$ cat src/rtl/declet_unpacker.sv
// declet_unpacker: repacks an LSB-first byte stream into 10-bit DPD declets.
// An 18-bit buffer collects bytes at bit position n. The oldest declet sits in
// buf[9:0] and goes out once n reaches 10. A frame ends on the byte marked
// in_last. Any bits that do not fill a whole declet at frame end are dropped
// and raise the sticky misalign flag.
//
// Handshakes: a byte or declet moves on a rising clk edge where its valid and
// ready are both 1. out_declet/out_last are registers, so they hold steady
// while out_valid=1 and out_ready=0. in_ready is the only combinational path
// from an input to an output: it depends on out_ready and rst.
module declet_unpacker #(
  parameter int COUNT_W = 16
) (
  input  logic               clk,
  input  logic               rst,
  input  logic [7:0]         in_data,
  input  logic               in_valid,
  input  logic               in_last,
  output logic               in_ready,
  output logic [9:0]         out_declet,
  output logic               out_valid,
  output logic               out_last,
  input  logic               out_ready,
  output logic [COUNT_W-1:0] declet_count,
  output logic               misalign
);

  // Buffer state. Bits at position n and above are kept at zero, so a new
  // byte can be ORed in without masking.
  logic [17:0]        r_buf;
  logic [4:0]         r_n;
  logic               r_valid;
  logic               r_pend_last;
  logic               r_misalign;
  logic [COUNT_W-1:0] r_count;

  logic               w_pop;
  logic               w_push;
  logic [17:0]        w_buf_pop;
  logic [4:0]         w_n_pop;
  logic [25:0]        w_ins;
  logic [4:0]         w_n_push;
  logic [17:0]        w_buf_next;
  logic [4:0]         w_n_next;
  logic               w_pend_next;
  logic               w_mis_next;

  assign w_pop  = r_valid & out_ready;
  assign w_push = in_valid & in_ready;

  // A byte is accepted while no frame-final declet is pending and there is room.
  // Room means either fewer than 10 bits are held, or the head declet leaves
  // this cycle.
  assign in_ready     = ~rst & ~r_pend_last & (~r_valid | out_ready);
  assign out_valid    = r_valid;
  assign out_declet   = r_buf[9:0];
  assign out_last     = r_pend_last & r_valid;
  assign declet_count = r_count;
  assign misalign     = r_misalign;

  // Next buffer state. The pop is applied first, then the push lands at the
  // post-pop fill level. While pend_last is set no push can happen, so the
  // pop that clears the frame never coincides with a push.
  always_comb begin
    w_buf_pop   = r_buf;
    w_n_pop     = r_n;
    if (w_pop) begin
      w_buf_pop = {10'b0, r_buf[17:10]};
      w_n_pop   = r_n - 5'd10;
    end
    w_ins       = {18'b0, in_data} << w_n_pop;
    w_n_push    = w_n_pop + 5'd8;
    w_buf_next  = w_buf_pop;
    w_n_next    = w_n_pop;
    w_pend_next = r_pend_last;
    w_mis_next  = r_misalign;
    if (w_pop && r_pend_last) begin
      if (w_n_pop != 5'd0) w_mis_next = 1'b1;
      w_buf_next  = 18'b0;
      w_n_next    = 5'd0;
      w_pend_next = 1'b0;
    end
    if (w_push) begin
      w_buf_next = w_buf_pop | w_ins[17:0];
      w_n_next   = w_n_push;
      if (in_last) begin
        if (w_n_push >= 5'd10) begin
          w_pend_next = 1'b1;
        end else begin
          if (w_n_push != 5'd0) w_mis_next = 1'b1;
          w_buf_next = 18'b0;
          w_n_next   = 5'd0;
        end
      end
    end
  end

  // Register the buffer, the fill count, the frame flags and the declet counter.
  always_ff @(posedge clk or posedge rst) begin
    if (rst) begin
      r_buf       <= 18'b0;
      r_n         <= 5'd0;
      r_valid     <= 1'b0;
      r_pend_last <= 1'b0;
      r_misalign  <= 1'b0;
      r_count     <= '0;
    end else begin
      r_buf       <= w_buf_next;
      r_n         <= w_n_next;
      r_valid     <= (w_n_next >= 5'd10);
      r_pend_last <= w_pend_next;
      r_misalign  <= w_mis_next;
      if (w_pop) r_count <= r_count + 1'b1;
    end
  end

endmodule

$ cat config.mk
export PLATFORM = ihp-sg13g2
export DESIGN_NAME = declet_unpacker
export DESIGN_NICKNAME = d
export VERILOG_FILES = /design/src/rtl/declet_unpacker.sv
export SDC_FILE = /design/constraint.sdc
export NUM_CORES = 1
export LEC_CHECK = 0
export ABC_CLOCK_PERIOD_IN_PS = 1900
export BUFFER_PORTS_ARGS = -buffer_cell sg13g2_buf_2
export CAP_MARGIN = 25
export CORE_AREA = 30 30 128 131
export DETAILED_ROUTE_END_ITERATION = 16
export DIE_AREA = 0 0 158 161
export HOLD_SLACK_MARGIN = 0.03
export MAX_ROUTING_LAYER = Metal4
export PLACE_DENSITY_LB_ADDON = 0.25
export SLEW_MARGIN = 30
export SYNTH_ARGS = -nofsm -noshare
export SYNTH_HDL_FRONTEND = slang
export SYNTH_SLANG_ARGS = --single-unit
$ cat constraint.sdc
create_clock -name clk -period 1.9 [get_ports clk]
set_input_delay 0.095 -clock clk [delete_from_list [all_inputs] [get_ports clk]]
set_output_delay 0.095 -clock clk [all_outputs]
set_load 0.005 [all_outputs]
Word level (Yosys, flattened, before mapping)
Cells that the tools add are included.
{ "word_totals": {"wordCells": 45, "out_inout_bits": 30, "ff_bits": 42} }
{ "op_classes": {"reduce_logical": 3, "n_addsub": 3, "shifts": 1, "n_bitwise": 10, "magnitude_cmp": 2, "mux": 20} }
{ "ops": {"columns": ["cell", "count"], "rows": [
  ["18-bit two-way mux", 5],
  ["5-bit two-way mux", 5],
  ["18-bit bitwise OR", 1],
  ["8-bit by 5-bit left shift with 18-bit output", 1],
  ["16-bit by 1-bit adder with 16-bit output (second input constant)", 1],
  ["5-bit by 4-bit greater-or-equal comparator with 1-bit output (second input constant)", 2],
  ["1-bit two-way mux", 10],
  ["5-bit nonzero test", 2],
  ["5-bit by 4-bit adder with 5-bit output (second input constant)", 1],
  ["1-bit AND", 5],
  ["5-bit by 4-bit subtractor with 5-bit output (second input constant)", 1],
  ["1-bit NOT", 3],
  ["1-bit logical AND", 1],
  ["1-bit bitwise OR", 1]
]} }

Depth between registers and ports, before layout
Gate-level depths: netlist (run 1).
{ "depth": {"ltp_word": 9, "depth_mapped": 8, "mapped_depth_nobuf": 6} }

Worst setup path after synthesis (run 1)
OpenSTA, ideal clock, no wires.
{ "synth_timing": {"path_type": "reg2reg", "start": "register r_valid (netlist: out_valid)", "end": "register r_count[15] (netlist: declet_count[15])", "n_path_buf": 2, "period_less_slack_ns": 1.247, "setup_time_ns": 0.122, "stages_incl_launch_ff": 9, "t_arrival_ns": 1.125, "required_time_ns": 1.778, "setup_slack_ns": 0.653, "path_cell_list": "dfrbpq_1 > nand2_2 > buf_4 > nor3_2 > and4_1 > buf_8 > and4_1 > nand3_1 > xnor2_1"} }
{ "synth_via": {"elab_chain_len": 1} }
{ "synth_lines": {"columns": ["element", "line", "rtl"], "rows": [
  ["start, declared", "32", "logic r_valid;"],
  ["start signal, assigned", "110", "r_valid <= (w_n_next >= 5'd10);"],
  ["1-bit AND", "48", "assign w_pop = r_valid & out_ready;"],
  ["end signal, assigned", "113", "if (w_pop) r_count <= r_count + 1'b1;"],
  ["end, declared", "35", "logic [COUNT_W-1:0] r_count;"]
]} }
Every way passes these cells.
A chain may end at the register's enable or synchronous reset.

Worst setup path after layout (run 1)
{ "layout_timing": {"start": "register r_valid (netlist: out_valid)", "end": "register r_buf[10]"} }
{ "layout_via": {"elab_chain_len": 7, "elab_cells_between_ends": 16, "cone_classes": "1 x add/sub; 1 x order compare; 1 x shift; 6 x mux; 6 x bitwise; 1 x reduce/logical"} }
{ "layout_lines": {"columns": ["element", "line", "rtl"], "rows": [
  ["1-bit AND", "48", null],
  ["5-bit two-way mux", "67", "if (w_pop) begin"],
  ["5-bit by 4-bit adder with 5-bit output or 8-bit by 5-bit left shift with 18-bit output (tied branches)", "72, 71", null],
  ["5-bit by 4-bit greater-or-equal comparator with 1-bit output or 18-bit bitwise OR (tied branches)", "87, 84", null],
  ["18-bit two-way mux", "87", "if (w_n_push >= 5'd10) begin"],
  ["18-bit two-way mux", "86", "if (in_last) begin"],
  ["18-bit two-way mux *", "83", "if (w_push) begin"],
  ["net w_buf_next[10]", "43", "logic [17:0] w_buf_next;"],
  ["end signal, assigned", "108", "r_buf <= w_buf_next;"],
  ["end, declared", "30", "logic [17:0] r_buf;"]
]} }
The timed path passes the listed nets; every way through them passes the cells marked *.

==> results.tsv, run 1 <==
stage	metric	value	unit
logic_synthesis	sequential area share after synthesis	0.437	
status	status	complete, no violations	
layout	post-layout util	0.540	
worst_setup_path	crit path cell chain	and2_1, xnor2_1, buf_1, nor2_1, o21ai_1, nand4_1, a221oi_1	
worst_setup_path	RR Startpoint	out_valid$_DFF_PP0_	
logic_synthesis	Net Count, Synth	319	
sta	Hold Fails Final Rpt	0	
sta	final setup TNS	0	ps
logic_synthesis	simple logic cell fraction of the synthesized area	0.244	
worst_hold_path	hold_sp	in_valid	
logic_synthesis	Synth Instances	306	
logic_synthesis	Yosys cell types	33	
clock_tree	TritonCTS buffer count	9	
sta	Tcrit/Tclk final	0.788	
logic_synthesis	Mean Syn Cell Area	15.4	um2
sta	Worst slew margin	0.864	
drt	DR vias/cell	6.13	
floorplan	DIE AREA	25400	um2
floorplan	# IOs	43	
sta	minimum clock period	1500	ps
worst_hold_path	hold-critical path depth	3	
drt	wire per inst	26.0	um
clock_tree	Worst-path clk slew	50	ps
clock_tree	Sink Count	42	
drt	Vias	2201	
worst_setup_path	R2R Path End	r_buf[10]$_DFF_PP0_	
clock_tree	clock latency on the worst-skew pair	230	ps
drt	1st-iter DRT viols	92	
drt	antenna viol nets, final	0	
clock_tree	depth of the CTS H-tree	3	
placed_design	Cell Area, Placed	5010	um2
worst_setup_path	crit path DAT	1590	ps
worst_setup_path	CP peak stage delay	270	ps
clock_tree	Post-CTS Setup Repair Bufs	0	
sta	Layout Skew	6.30	ps
sta	Slew @ Worst Pin	342	ps
logic_synthesis	mapped cell area	4700	um2
worst_setup_path	Critical Path Sink Type	register	
worst_setup_path	CP Launch Type	register	
layout	layout cell share with drive strength beyond 1	0.173	
logic_synthesis	compound-gate portion of the synthesized area	0.132	
layout	Layout Nets	368	
global_routing	largest net degree at the start of global routing	9	
floorplan	# Taps	0	
drt	drc violations	0	
global_routing	Total GRT Usage	0.0715	
layout	commonest cells after routing, fill and taps aside	buf_2 (44), dfrbpq_1 (42), nand2_1 (38)	
layout	fin cells	359	
layout	area of the multi-input gates	2360	um2
worst_setup_path	largest fanout on the critical path	8	
placed_design	gpl congestion	0.613	
floorplan	Die W	158	um
floorplan	Initial Util	0.491	
layout	synthesis-to-layout area growth	9.91	%
layout	commonest non-fill, non-tap cell in the layout	buf_2	
global_routing	antenna violations before repair	0	
logic_synthesis	#FFs+latches synth	42	
drt	drt first pass iters	6	
clock_tree	Hold-fix buffers, CTS	0	
pwr	Power Dens Cells	641	nW/um2
global_routing	Congestion Overflow GR	0	
global_routing	vias in the first global route	2269	
floorplan	FP Rows	26	
global_routing	first-pass GRT wire length	14700	um
pwr	worst vdd ir	0.00473	V
sta	final setup fails	0	
job	max cap viols	0	
sta	RSZ-0062 raised after global routing	no	
clock_tree	post_cts resized	0	
layout	Filler cells	578	
worst_hold_path	Hold Crit Class	primary input to register	
layout	antenna diode count	0	
worst_setup_path	Worst Setup Path Type	register to register	
logic_synthesis	post-synthesis xor/xnor area fraction	0.0679	
worst_setup_path	Register-to-Register Setup Slack	400	ps
drt	Total Wirelength	9340	um
clock_tree	clock root cell	buf_4	
pwr	Total Power	3.31	mW
placed_design	placed insts	344	
logic_synthesis	largest family of logic cells by synthesized area	simple AND/OR/NAND/NOR gates	
sta	Max Slew Vio Count	0	
worst_setup_path	Slowest cell on crit path	xnor2_1	
layout	design area	5170	um2
sta	FMAX	668	MHz
sta	max-fanout violation count	0	
clock_tree	Clock Tree Buf Depth	2	
logic_synthesis	yosys warns	1	
floorplan	core area	9580	um2
pwr	Lkg Pwr	293	nW
clock_tree	CTS tree	built	
layout	storage element area	2060	um2
placed_design	hpwl dp	7590	um
worst_hold_path	Hold Path End	r_pend_last$_DFF_PP0_	
worst_setup_path	Reg2Reg Depth	7	
logic_synthesis	multiplexer share of the synthesized area	0.0579	
worst_setup_path	CP Data Required Time	1990	ps
placed_design	port bufs	42	
floorplan	Die Height	161	um
## final cells by class
class,count,area share
Multi-Input combinational cell,229,0.456
Inverter,10,0.0105
Clock inverter,6,0.00632
Clock buffer,9,0.0253
Sequential cell,42,0.398
Timing Repair Buffer,63,0.104
## state kept, by name (all words and copies together), names as in the netlist
| register | count |
|---|---|
| r_buf | 18 |
| r_pend_last | 1 |
| misalign | 1 |
| declet_count | 16 |
| out_valid | 1 |
| r_n | 5 |
## power breakdown
part           switching [mW]  internal (mW)  total, mW
registers               0.136           1.53       1.66
clock network           0.207          0.184      0.391
logic                   0.713          0.544       1.26
total                    1.06           2.26       3.31
## Yosys cell counts
library cell	instances	area (um2)
dfrbpq_1	42	2060
nand2_1	38	276
o21ai_1	33	299
xnor2_1	18	261
nand3_1	16	145
nor2_1	16	116
buf_1	15	109
mux2_1	15	272
and2_1	13	118
a21oi_1	11	99.8
a22oi_1	10	108
inv_1	10	54.4
nand2b_1	9	81.6
or2_1	8	72.6
buf_2	7	63.5
nor2b_1	7	63.5
a221oi_1	5	72.6
nor3_1	5	45.4
nand3b_1	4	50.8
xor2_1	4	58.1
nor2_2	3	32.7
a21o_1	2	25.4
and4_1	2	29.0
buf_8	2	47.2
nand4_1	2	21.8
nor3_2	2	32.7
a21oi_2	1	14.5
and3_2	1	12.7
buf_4	1	14.5
nand2_2	1	10.9
nand2b_2	1	14.5
nor4_1	1	10.9
or3_1	1	12.7
## worst max-delay path, delay by kind of cell (launching register included)
family	cells	cell delay [ps]
and+or+nand+nor	3	390
xor gates and xnor gates	1	270
AOI/OAI and AO/OA	2	220
DFF	1	260
buffers and inverters	1	230
## cells by family (layout without fill, tap and decap cells)
group | after synthesis | in the layout
AND/OR/NAND/NOR | 130 | 130
XOR/XNOR | 22 | 22
AO/OA/AOI/OAI | 62 | 62
flip-flops | 42 | 42
multiplexers | 15 | 15
buffers and inverters | 35 | 88
## per-stage QoR
stage | setup slack (ps) | hold slack, ps
2_1_floorplan | 653 | 236
3_3_place_gp | 469 | 269
3_5_place_dp | 419 | 274
4_1_cts | 408 | 82.0
5_1_grt | 268 | 90.4
6_report | 403 | 97.2
## layer usage
metal,vias to the layer above,routed length (um),track usage
Metal5,-,0,-
Metal3,48,4130,0.0816
Metal4,0,232,0.00212
Metal2,981,4980,0.128
Metal1,1172,-,-
## worst max-delay path by stage
stage | slack [ps] | endpoint | depth (start not counted) | startpoint
finish | 400 | r_buf[10]$_DFF_PP0_ | 7 | out_valid$_DFF_PP0_
detailed placement | 420 | r_buf[10]$_DFF_PP0_ | 7 | out_valid$_DFF_PP0_
global placement | 470 | declet_count[15]$_DFFE_PP0P_ | 6 | out_valid$_DFF_PP0_
global route | 270 | r_buf[10]$_DFF_PP0_ | 7 | out_valid$_DFF_PP0_
floorplan | 650 | declet_count[15]$_DFFE_PP0P_ | 8 | out_valid$_DFF_PP0_
CTS | 410 | r_buf[10]$_DFF_PP0_ | 7 | out_valid$_DFF_PP0_
No activity file was read; power rests on OpenSTA's default activity.
==> run 2, diff against run 1 <==
- ABC_AREA: not set -> 1
- ABC_CLOCK_PERIOD_IN_PS: 1900 -> 1550
- CORE_AREA: 30 30 128 131 -> 30 30 124 127
- DIE_AREA: 0 0 158 161 -> 0 0 154 157
- clock period: 1.9 -> 1.55 ns (I/O delays scaled with it)
==> run 2 against run 1 <==
First-iteration DRC count shrank 8.7%. Cell count grew 0.56%. Sequential power grew 25%. Critical path depth grew 4. Combinational power grew 17%. Via count shrank 10%. Worst setup slack lost 280 ps. Fmax grew 4.7%. Cell area shrank 6.1%. Worst hold slack lost 45 ps. Sequential cell count is the same. Synthesized area shrank 9.1%. Critical path type unchanged. Largest cell class is now registers.
==> results.tsv, run 2 <==
stage	metric	value	unit
sta	hold slack	52.6	ps
clock_tree	Post-CTS Setup Repair Bufs	0	
sta	final setup TNS	0	ps
global_routing	Congestion Overflow GR	0	
pwr	Power Dens Cells	827	nW/um2
pwr	worst vdd ir	0.0273	V
logic_synthesis	Mean Syn Cell Area	14.2	um2
pwr	Total Power	4.02	mW
floorplan	Die W	154	um
worst_setup_path	crit path DAT	1530	ps
placed_design	gpl congestion	0.624	
worst_setup_path	Critical Path Sink Type	register	
clock_tree	Worst-path clk slew	40	ps
floorplan	Die Height	157	um
clock_tree	clock latency on the worst-skew pair	230	ps
layout	commonest cells after routing, fill and taps aside	nand2_1 (47), buf_2 (45), dfrbpq_1 (42)	
drt	Total Wirelength	8040	um
sta	max-fanout violation count	0	
clock_tree	TritonCTS buffer count	9	
drt	wire per inst	22.3	um
sta	final setup fails	0	
worst_setup_path	largest fanout on the critical path	7	
logic_synthesis	top-area cell type share of the netlist area	0.481	
logic_synthesis	Post-synth top cells	nand2_1 (48), dfrbpq_1 (42), o21ai_1 (35), inv_1 (33), nor2_1 (28)	
logic_synthesis	most numerous cell in the Yosys netlist	nand2_1	
floorplan	DIE AREA	24200	um2
global_routing	Total GRT Usage	0.0641	
worst_setup_path	CP peak stage delay	220	ps
floorplan	FP Rows	25	
pwr	Lkg Pwr	267	nW
worst_setup_path	kind of cell adding the most delay to the critical path	simple AND/OR/NAND/NOR gates	
drt	antenna viol nets, final	0	
status	status	complete, no violations	
placed_design	port bufs	42	
logic_synthesis	main flop type after synthesis	dfrbpq_1	
job	max cap viols	0	
floorplan	Initial Util	0.483	
sta	Layout Skew	4.47	ps
clock_tree	CTS tree	built	
sta	RSZ-0062 raised after global routing	yes	
drt	Vias	1978	
sta	FMAX	699	MHz
global_routing	largest net degree at the start of global routing	9	
sta	Max Slew Vio Count	0	
logic_synthesis	Net Count, Synth	313	
clock_tree	depth of the CTS H-tree	3	
logic_synthesis	synth top area cells	dfrbpq_1 (48%), nand2_1 (8.1%), o21ai_1 (7.4%)	
layout	layout cell share with drive strength beyond 1	0.194	
global_routing	vias in the first global route	2010	
floorplan	# IOs	43	
logic_synthesis	mapped cell area	4270	um2
clock_tree	Sink Count	42	
floorplan	# Taps	0	
logic_synthesis	Yosys cell types	27	
worst_setup_path	crit path cell chain	nand2_2, inv_2, nor2b_1, nor2b_1, nor2_1, nand2_2, nor2_2, inv_1, nor3_1, nor2_1, a21oi_1	
layout	max reg flops	18	
worst_hold_path	Hold Crit Class	primary input to register	
layout	design area	4860	um2
drt	1st-iter DRT viols	84	
placed_design	Cell Area, Placed	4680	um2
worst_setup_path	Slowest cell on crit path	dfrbpq_1	
worst_setup_path	Worst Setup Path Type	register to register	
sta	Worst slew margin	0.904	
worst_setup_path	CP Data Required Time	1650	ps
sta	Tcrit/Tclk final	0.923	
placed_design	Placement Setup Slack	87.8	ps
logic_synthesis	Synth Instances	300	
drt	drt first pass iters	4	
logic_synthesis	yosys warns	1	
worst_setup_path	CP Launch Type	register	
logic_synthesis	area leader, netlist	dfrbpq_1	
global_routing	first-pass GRT wire length	12200	um
drt	drc violations	0	
clock_tree	Clock Tree Buf Depth	2	
floorplan	core area	8850	um2
layout	Filler cells	526	
global_routing	antenna violations before repair	0	
layout	Layout Nets	370	
layout	largest reg by FF count	r_buf	
layout	commonest non-fill, non-tap cell in the layout	nand2_1	
placed_design	hpwl dp	6700	um
clock_tree	clock root cell	buf_4	
sta	Hold Fails Final Rpt	0	
sta	minimum clock period	1430	ps
sta	Worst Slack Setup Final	120	ps
drt	DR vias/cell	5.48	
worst_setup_path	CP bufs+invs	2	
layout	synthesis-to-layout area growth	13.6	%
layout	antenna diode count	0	
logic_synthesis	sequential area share after synthesis	0.481	
sta	Slew @ Worst Pin	240	ps
logic_synthesis	#FFs+latches synth	42	
[run 2: cell types whose count changed in the layout (fill, tap and decap cells not counted), sizes merged, moves of 4 or more]
cell / delta
nand2: +16
xnor2: -5
or2: -8
and2: -11
a22oi: -4
a21oi: +4
inv: +27
mux2: -13
a221oi: -5
nor2: +12
nand3: -10
[run 2: logic make-up after synthesis]
| kind of cell | after synthesis | synth area share |
|---|---|---|
| and+or+nand+nor | 126 | 0.243 |
| AOI/OAI and AO/OA | 58 | 0.126 |
| buffers and inverters | 54 | 0.0798 |
| DFF | 42 | 0.481 |
| xor gates and xnor gates | 18 | 0.0611 |
| muxes | 2 | 0.00849 |
[run 2: final cells by class]
class | count | area (um2) | share of cell area
clock inverter | 6 | 32.7 | 0.00673
multi-input combinational | 204 | 1880 | 0.387
timing repair buffer | 63 | 539 | 0.111
inverter | 37 | 216 | 0.0445
sequential | 42 | 2060 | 0.424
clock buffer | 9 | 131 | 0.0269
[run 2: worst min-delay path, delay by kind of cell]
family	cells	cell delay [ps]
simple gates	1	50
compound gates	1	50
buf+inv	1	70
[run 2: power breakdown]
group          switching (mW)  internal, mW
logic                   0.861         0.618
registers               0.133          1.94
clock network           0.242         0.225
[run 2: path summary, 6_finish.rpt]
path	start	to	slack [ps]	cells after the start
worst min-delay path	in_last	r_pend_last$_DFF_PP0_	50	3
max in group asynchronous	rst	r_buf[0]$_DFF_PP0_	910	4
min in group asynchronous	rst	declet_count[14]$_DFFE_PP0P_	110	2
worst max register to register	out_valid$_DFF_PP0_	r_buf[13]$_DFF_PP0_	120	11
worst max-delay path	out_valid$_DFF_PP0_	r_buf[13]$_DFF_PP0_	120	11
worst min register to register	declet_count[15]$_DFFE_PP0P_	declet_count[15]$_DFFE_PP0P_	280	1
[run 2: metrics by stage]
| stage | utilization | cells |
|---|---|---|
| finish | 0.549 | 361 |
| global route | 0.549 | 361 |
| CTS | 0.548 | 361 |
| detailed placement | 0.530 | 346 |
| global placement | 0.530 | 346 |
| floorplan | - | 300 |
[run 2: repair_timing]
| item | 4_1_cts | 5_1_grt |
|---|---|---|
| gates resized for setup | 0 | 3 |
| hold buffers | 0 | 0 |
| hold endpoints to repair | 0 | 0 |
| setup endpoints to repair | 0 | 11 |
[run 2: per-layer routing]
metal,routed length [um],track usage,share of wire,up-vias
Metal5,0,-,0,-
Metal4,69,0,0.0086,0
Metal3,3560,0.0761,0.44,18
Metal2,4400,0.112,0.55,864
Metal1,-,-,-,1096
==> run 3, diff against run 2 <==
- ABC_AREA: 1 -> not set
- CORE_AREA: 30 30 124 127 -> 30 30 128 131
- DIE_AREA: 0 0 154 157 -> 0 0 158 161
==> run 3 against run 2 <==
Cell area grew 8.3%. Die area grew 5.2%. Sequential power is essentially flat. Combinational power grew 8%. Worst hold slack gained 22 ps. Cell count grew 2.5%. Sequential cell count is the same. Non-clock buffer count grew 11. Clock-buffer cell count is the same. Clock power grew 4.3%. Worst setup slack gained 32 ps. Critical path type unchanged.
==> results.tsv, run 3 (synthesis gave the netlist of run 1 again) <==
stage	metric	value	unit
sta	Slew @ Worst Pin	316	ps
clock_tree	Worst-path clk slew	50	ps
clock_tree	TritonCTS buffer count	9	
sta	minimum clock period	1400	ps
placed_design	gpl congestion	0.619	
drt	Metal4 WL	277	um
sta	Max Slew Vio Count	0	
drt	Vias	2307	
worst_setup_path	crit path DAT	1500	ps
layout	Layout Nets	379	
sta	Worst slew margin	0.874	
job	max cap viols	0	
global_routing	largest net degree at the start of global routing	9	
sta	FMAX	715	MHz
drt	1st-iter DRT viols	117	
layout	largest reg by FF count	r_buf	
drt	wire per inst	26.5	um
sta	final setup TNS	0	ps
layout	commonest non-fill, non-tap cell in the layout	buf_2	
layout	antenna diode count	0	
floorplan	# IOs	43	
worst_setup_path	Slowest cell on crit path	buf_1	
clock_tree	Clock Tree Buf Depth	2	
worst_setup_path	R2R Path End	r_buf[3]$_DFF_PP0_	
layout	commonest cells after routing, fill and taps aside	buf_2 (43), dfrbpq_1 (42), nand2_1 (38)	
global_routing	first-pass GRT wire length	15000	um
worst_setup_path	most frequent CP cell	buf_1	
drt	drc violations	0	
sta	Layout Skew	9.30	ps
global_routing	Congestion Overflow GR	0	
placed_design	Cell Area, Placed	5090	um2
global_routing	vias in the first global route	2354	
worst_setup_path	Register-to-Register Setup Slack	150	ps
floorplan	Initial Util	0.491	
sta	RSZ-0062 raised after global routing	no	
drt	drt first pass iters	4	
worst_hold_path	hold-critical path depth	3	
floorplan	DIE AREA	25400	um2
clock_tree	post_cts resized	0	
sta	Tcrit/Tclk final	0.902	
drt	Metal2 WL	5010	um
floorplan	Die Height	161	um
clock_tree	Sink Count	42	
worst_setup_path	CP bufs+invs	3	
clock_tree	Post-CTS Setup Repair Bufs	0	
pwr	Power Dens Cells	787	nW/um2
layout	layout cell share with drive strength beyond 1	0.168	
worst_hold_path	hold_sp	in_valid	
pwr	Lkg Pwr	290	nW
placed_design	port bufs	42	
sta	final setup fails	0	
worst_setup_path	Worst Setup Path Type	register to register	
global_routing	antenna violations before repair	0	
worst_setup_path	Critical Path Sink Type	register	
status	status	complete, no violations	
clock_tree	CTS tree	built	
worst_hold_path	Hold Path End	r_pend_last$_DFF_PP0_	
worst_setup_path	CP peak stage delay	240	ps
sta	max-fanout violation count	0	
floorplan	# Taps	0	
worst_setup_path	CP Launch Type	register	
worst_setup_path	crit path cell chain	nand2_2, buf_1, buf_1, buf_1, mux2_1, nand2_1, o21ai_1	
worst_setup_path	largest fanout on the critical path	8	
layout	synthesis-to-layout area growth	11.7	%
floorplan	core area	9580	um2
sta	Hold Fails Final Rpt	0	
worst_setup_path	CP Data Required Time	1660	ps
floorplan	FP Rows	26	
drt	Metal3 wire length	4500	um
global_routing	Total GRT Usage	0.0730	
pwr	worst vdd ir	0.00924	V
placed_design	hpwl dp	7820	um
worst_hold_path	Hold Crit Class	primary input to register	
layout	max reg flops	18	
layout	design area	5260	um2
clock_tree	depth of the CTS H-tree	3	
drt	antenna viol nets, final	0	
drt	DR vias/cell	6.24	
clock_tree	Hold-fix buffers, CTS	0	
floorplan	Die W	158	um
clock_tree	clock latency on the worst-skew pair	230	ps
clock_tree	clock root cell	buf_4	
worst_setup_path	kind of cell adding the most delay to the critical path	buffers and inverters	
worst_setup_path	RR Startpoint	out_valid$_DFF_PP0_	
worst_setup_path	Reg2Reg Depth	7	
drt	Total Wirelength	9790	um
## run 3: worst max-delay path by stage
stage	from	endpoint	cells after the start
floorplan	out_valid$_DFF_PP0_	declet_count[15]$_DFFE_PP0P_	8
global placement	out_valid$_DFF_PP0_	r_buf[3]$_DFF_PP0_	7
detailed placement	out_valid$_DFF_PP0_	r_buf[3]$_DFF_PP0_	7
CTS	out_valid$_DFF_PP0_	r_buf[3]$_DFF_PP0_	7
global route	out_valid$_DFF_PP0_	r_buf[15]$_DFF_PP0_	7
finish	out_valid$_DFF_PP0_	r_buf[3]$_DFF_PP0_	7
## run 3: worst reg2reg max path, delay by kind of cell, from the launching register on
kind / cells / stage delay, ps
buffers and inverters: 3 / 630
muxes: 1 / 210
and+or+nand+nor: 2 / 130
DFF: 1 / 230
AOI/OAI and AO/OA: 1 / 70
## run 3: layout make-up
cell class	instances	area, um2
multi-input cells	229	2360
clock inverters	6	32.7
clock buffers	9	131
fillers	566	4320
repair buffers	74	622
inverters	10	54.4
flip-flops and latches	42	2060
## run 3: layer usage
layer   share of wire  global-route usage  vias to the layer above
Metal5              0                   -                        -
Metal4          0.028                   0                        0
Metal3           0.46              0.0888                       58
Metal2           0.51               0.126                     1056
Metal1              -                   -                     1193
## run 3: per-stage QoR
step	setup slack, ps	std cells	hold WS [ps]	utilization	total power, mW
3_3_place_gp	176	355	270	0.532	3.66
4_1_cts	161	370	62.2	0.549	4.16
5_1_grt	57.7	370	66.0	0.549	4.38
2_1_floorplan	303	306	218	-	3.21
3_5_place_dp	181	355	273	0.532	3.66
6_report	152	370	74.5	0.549	4.14
## run 3: report_power, final
part	switching, mW	internal, mW
logic	0.895	0.708
registers	0.175	1.87
clock network	0.262	0.225
total	1.33	2.81
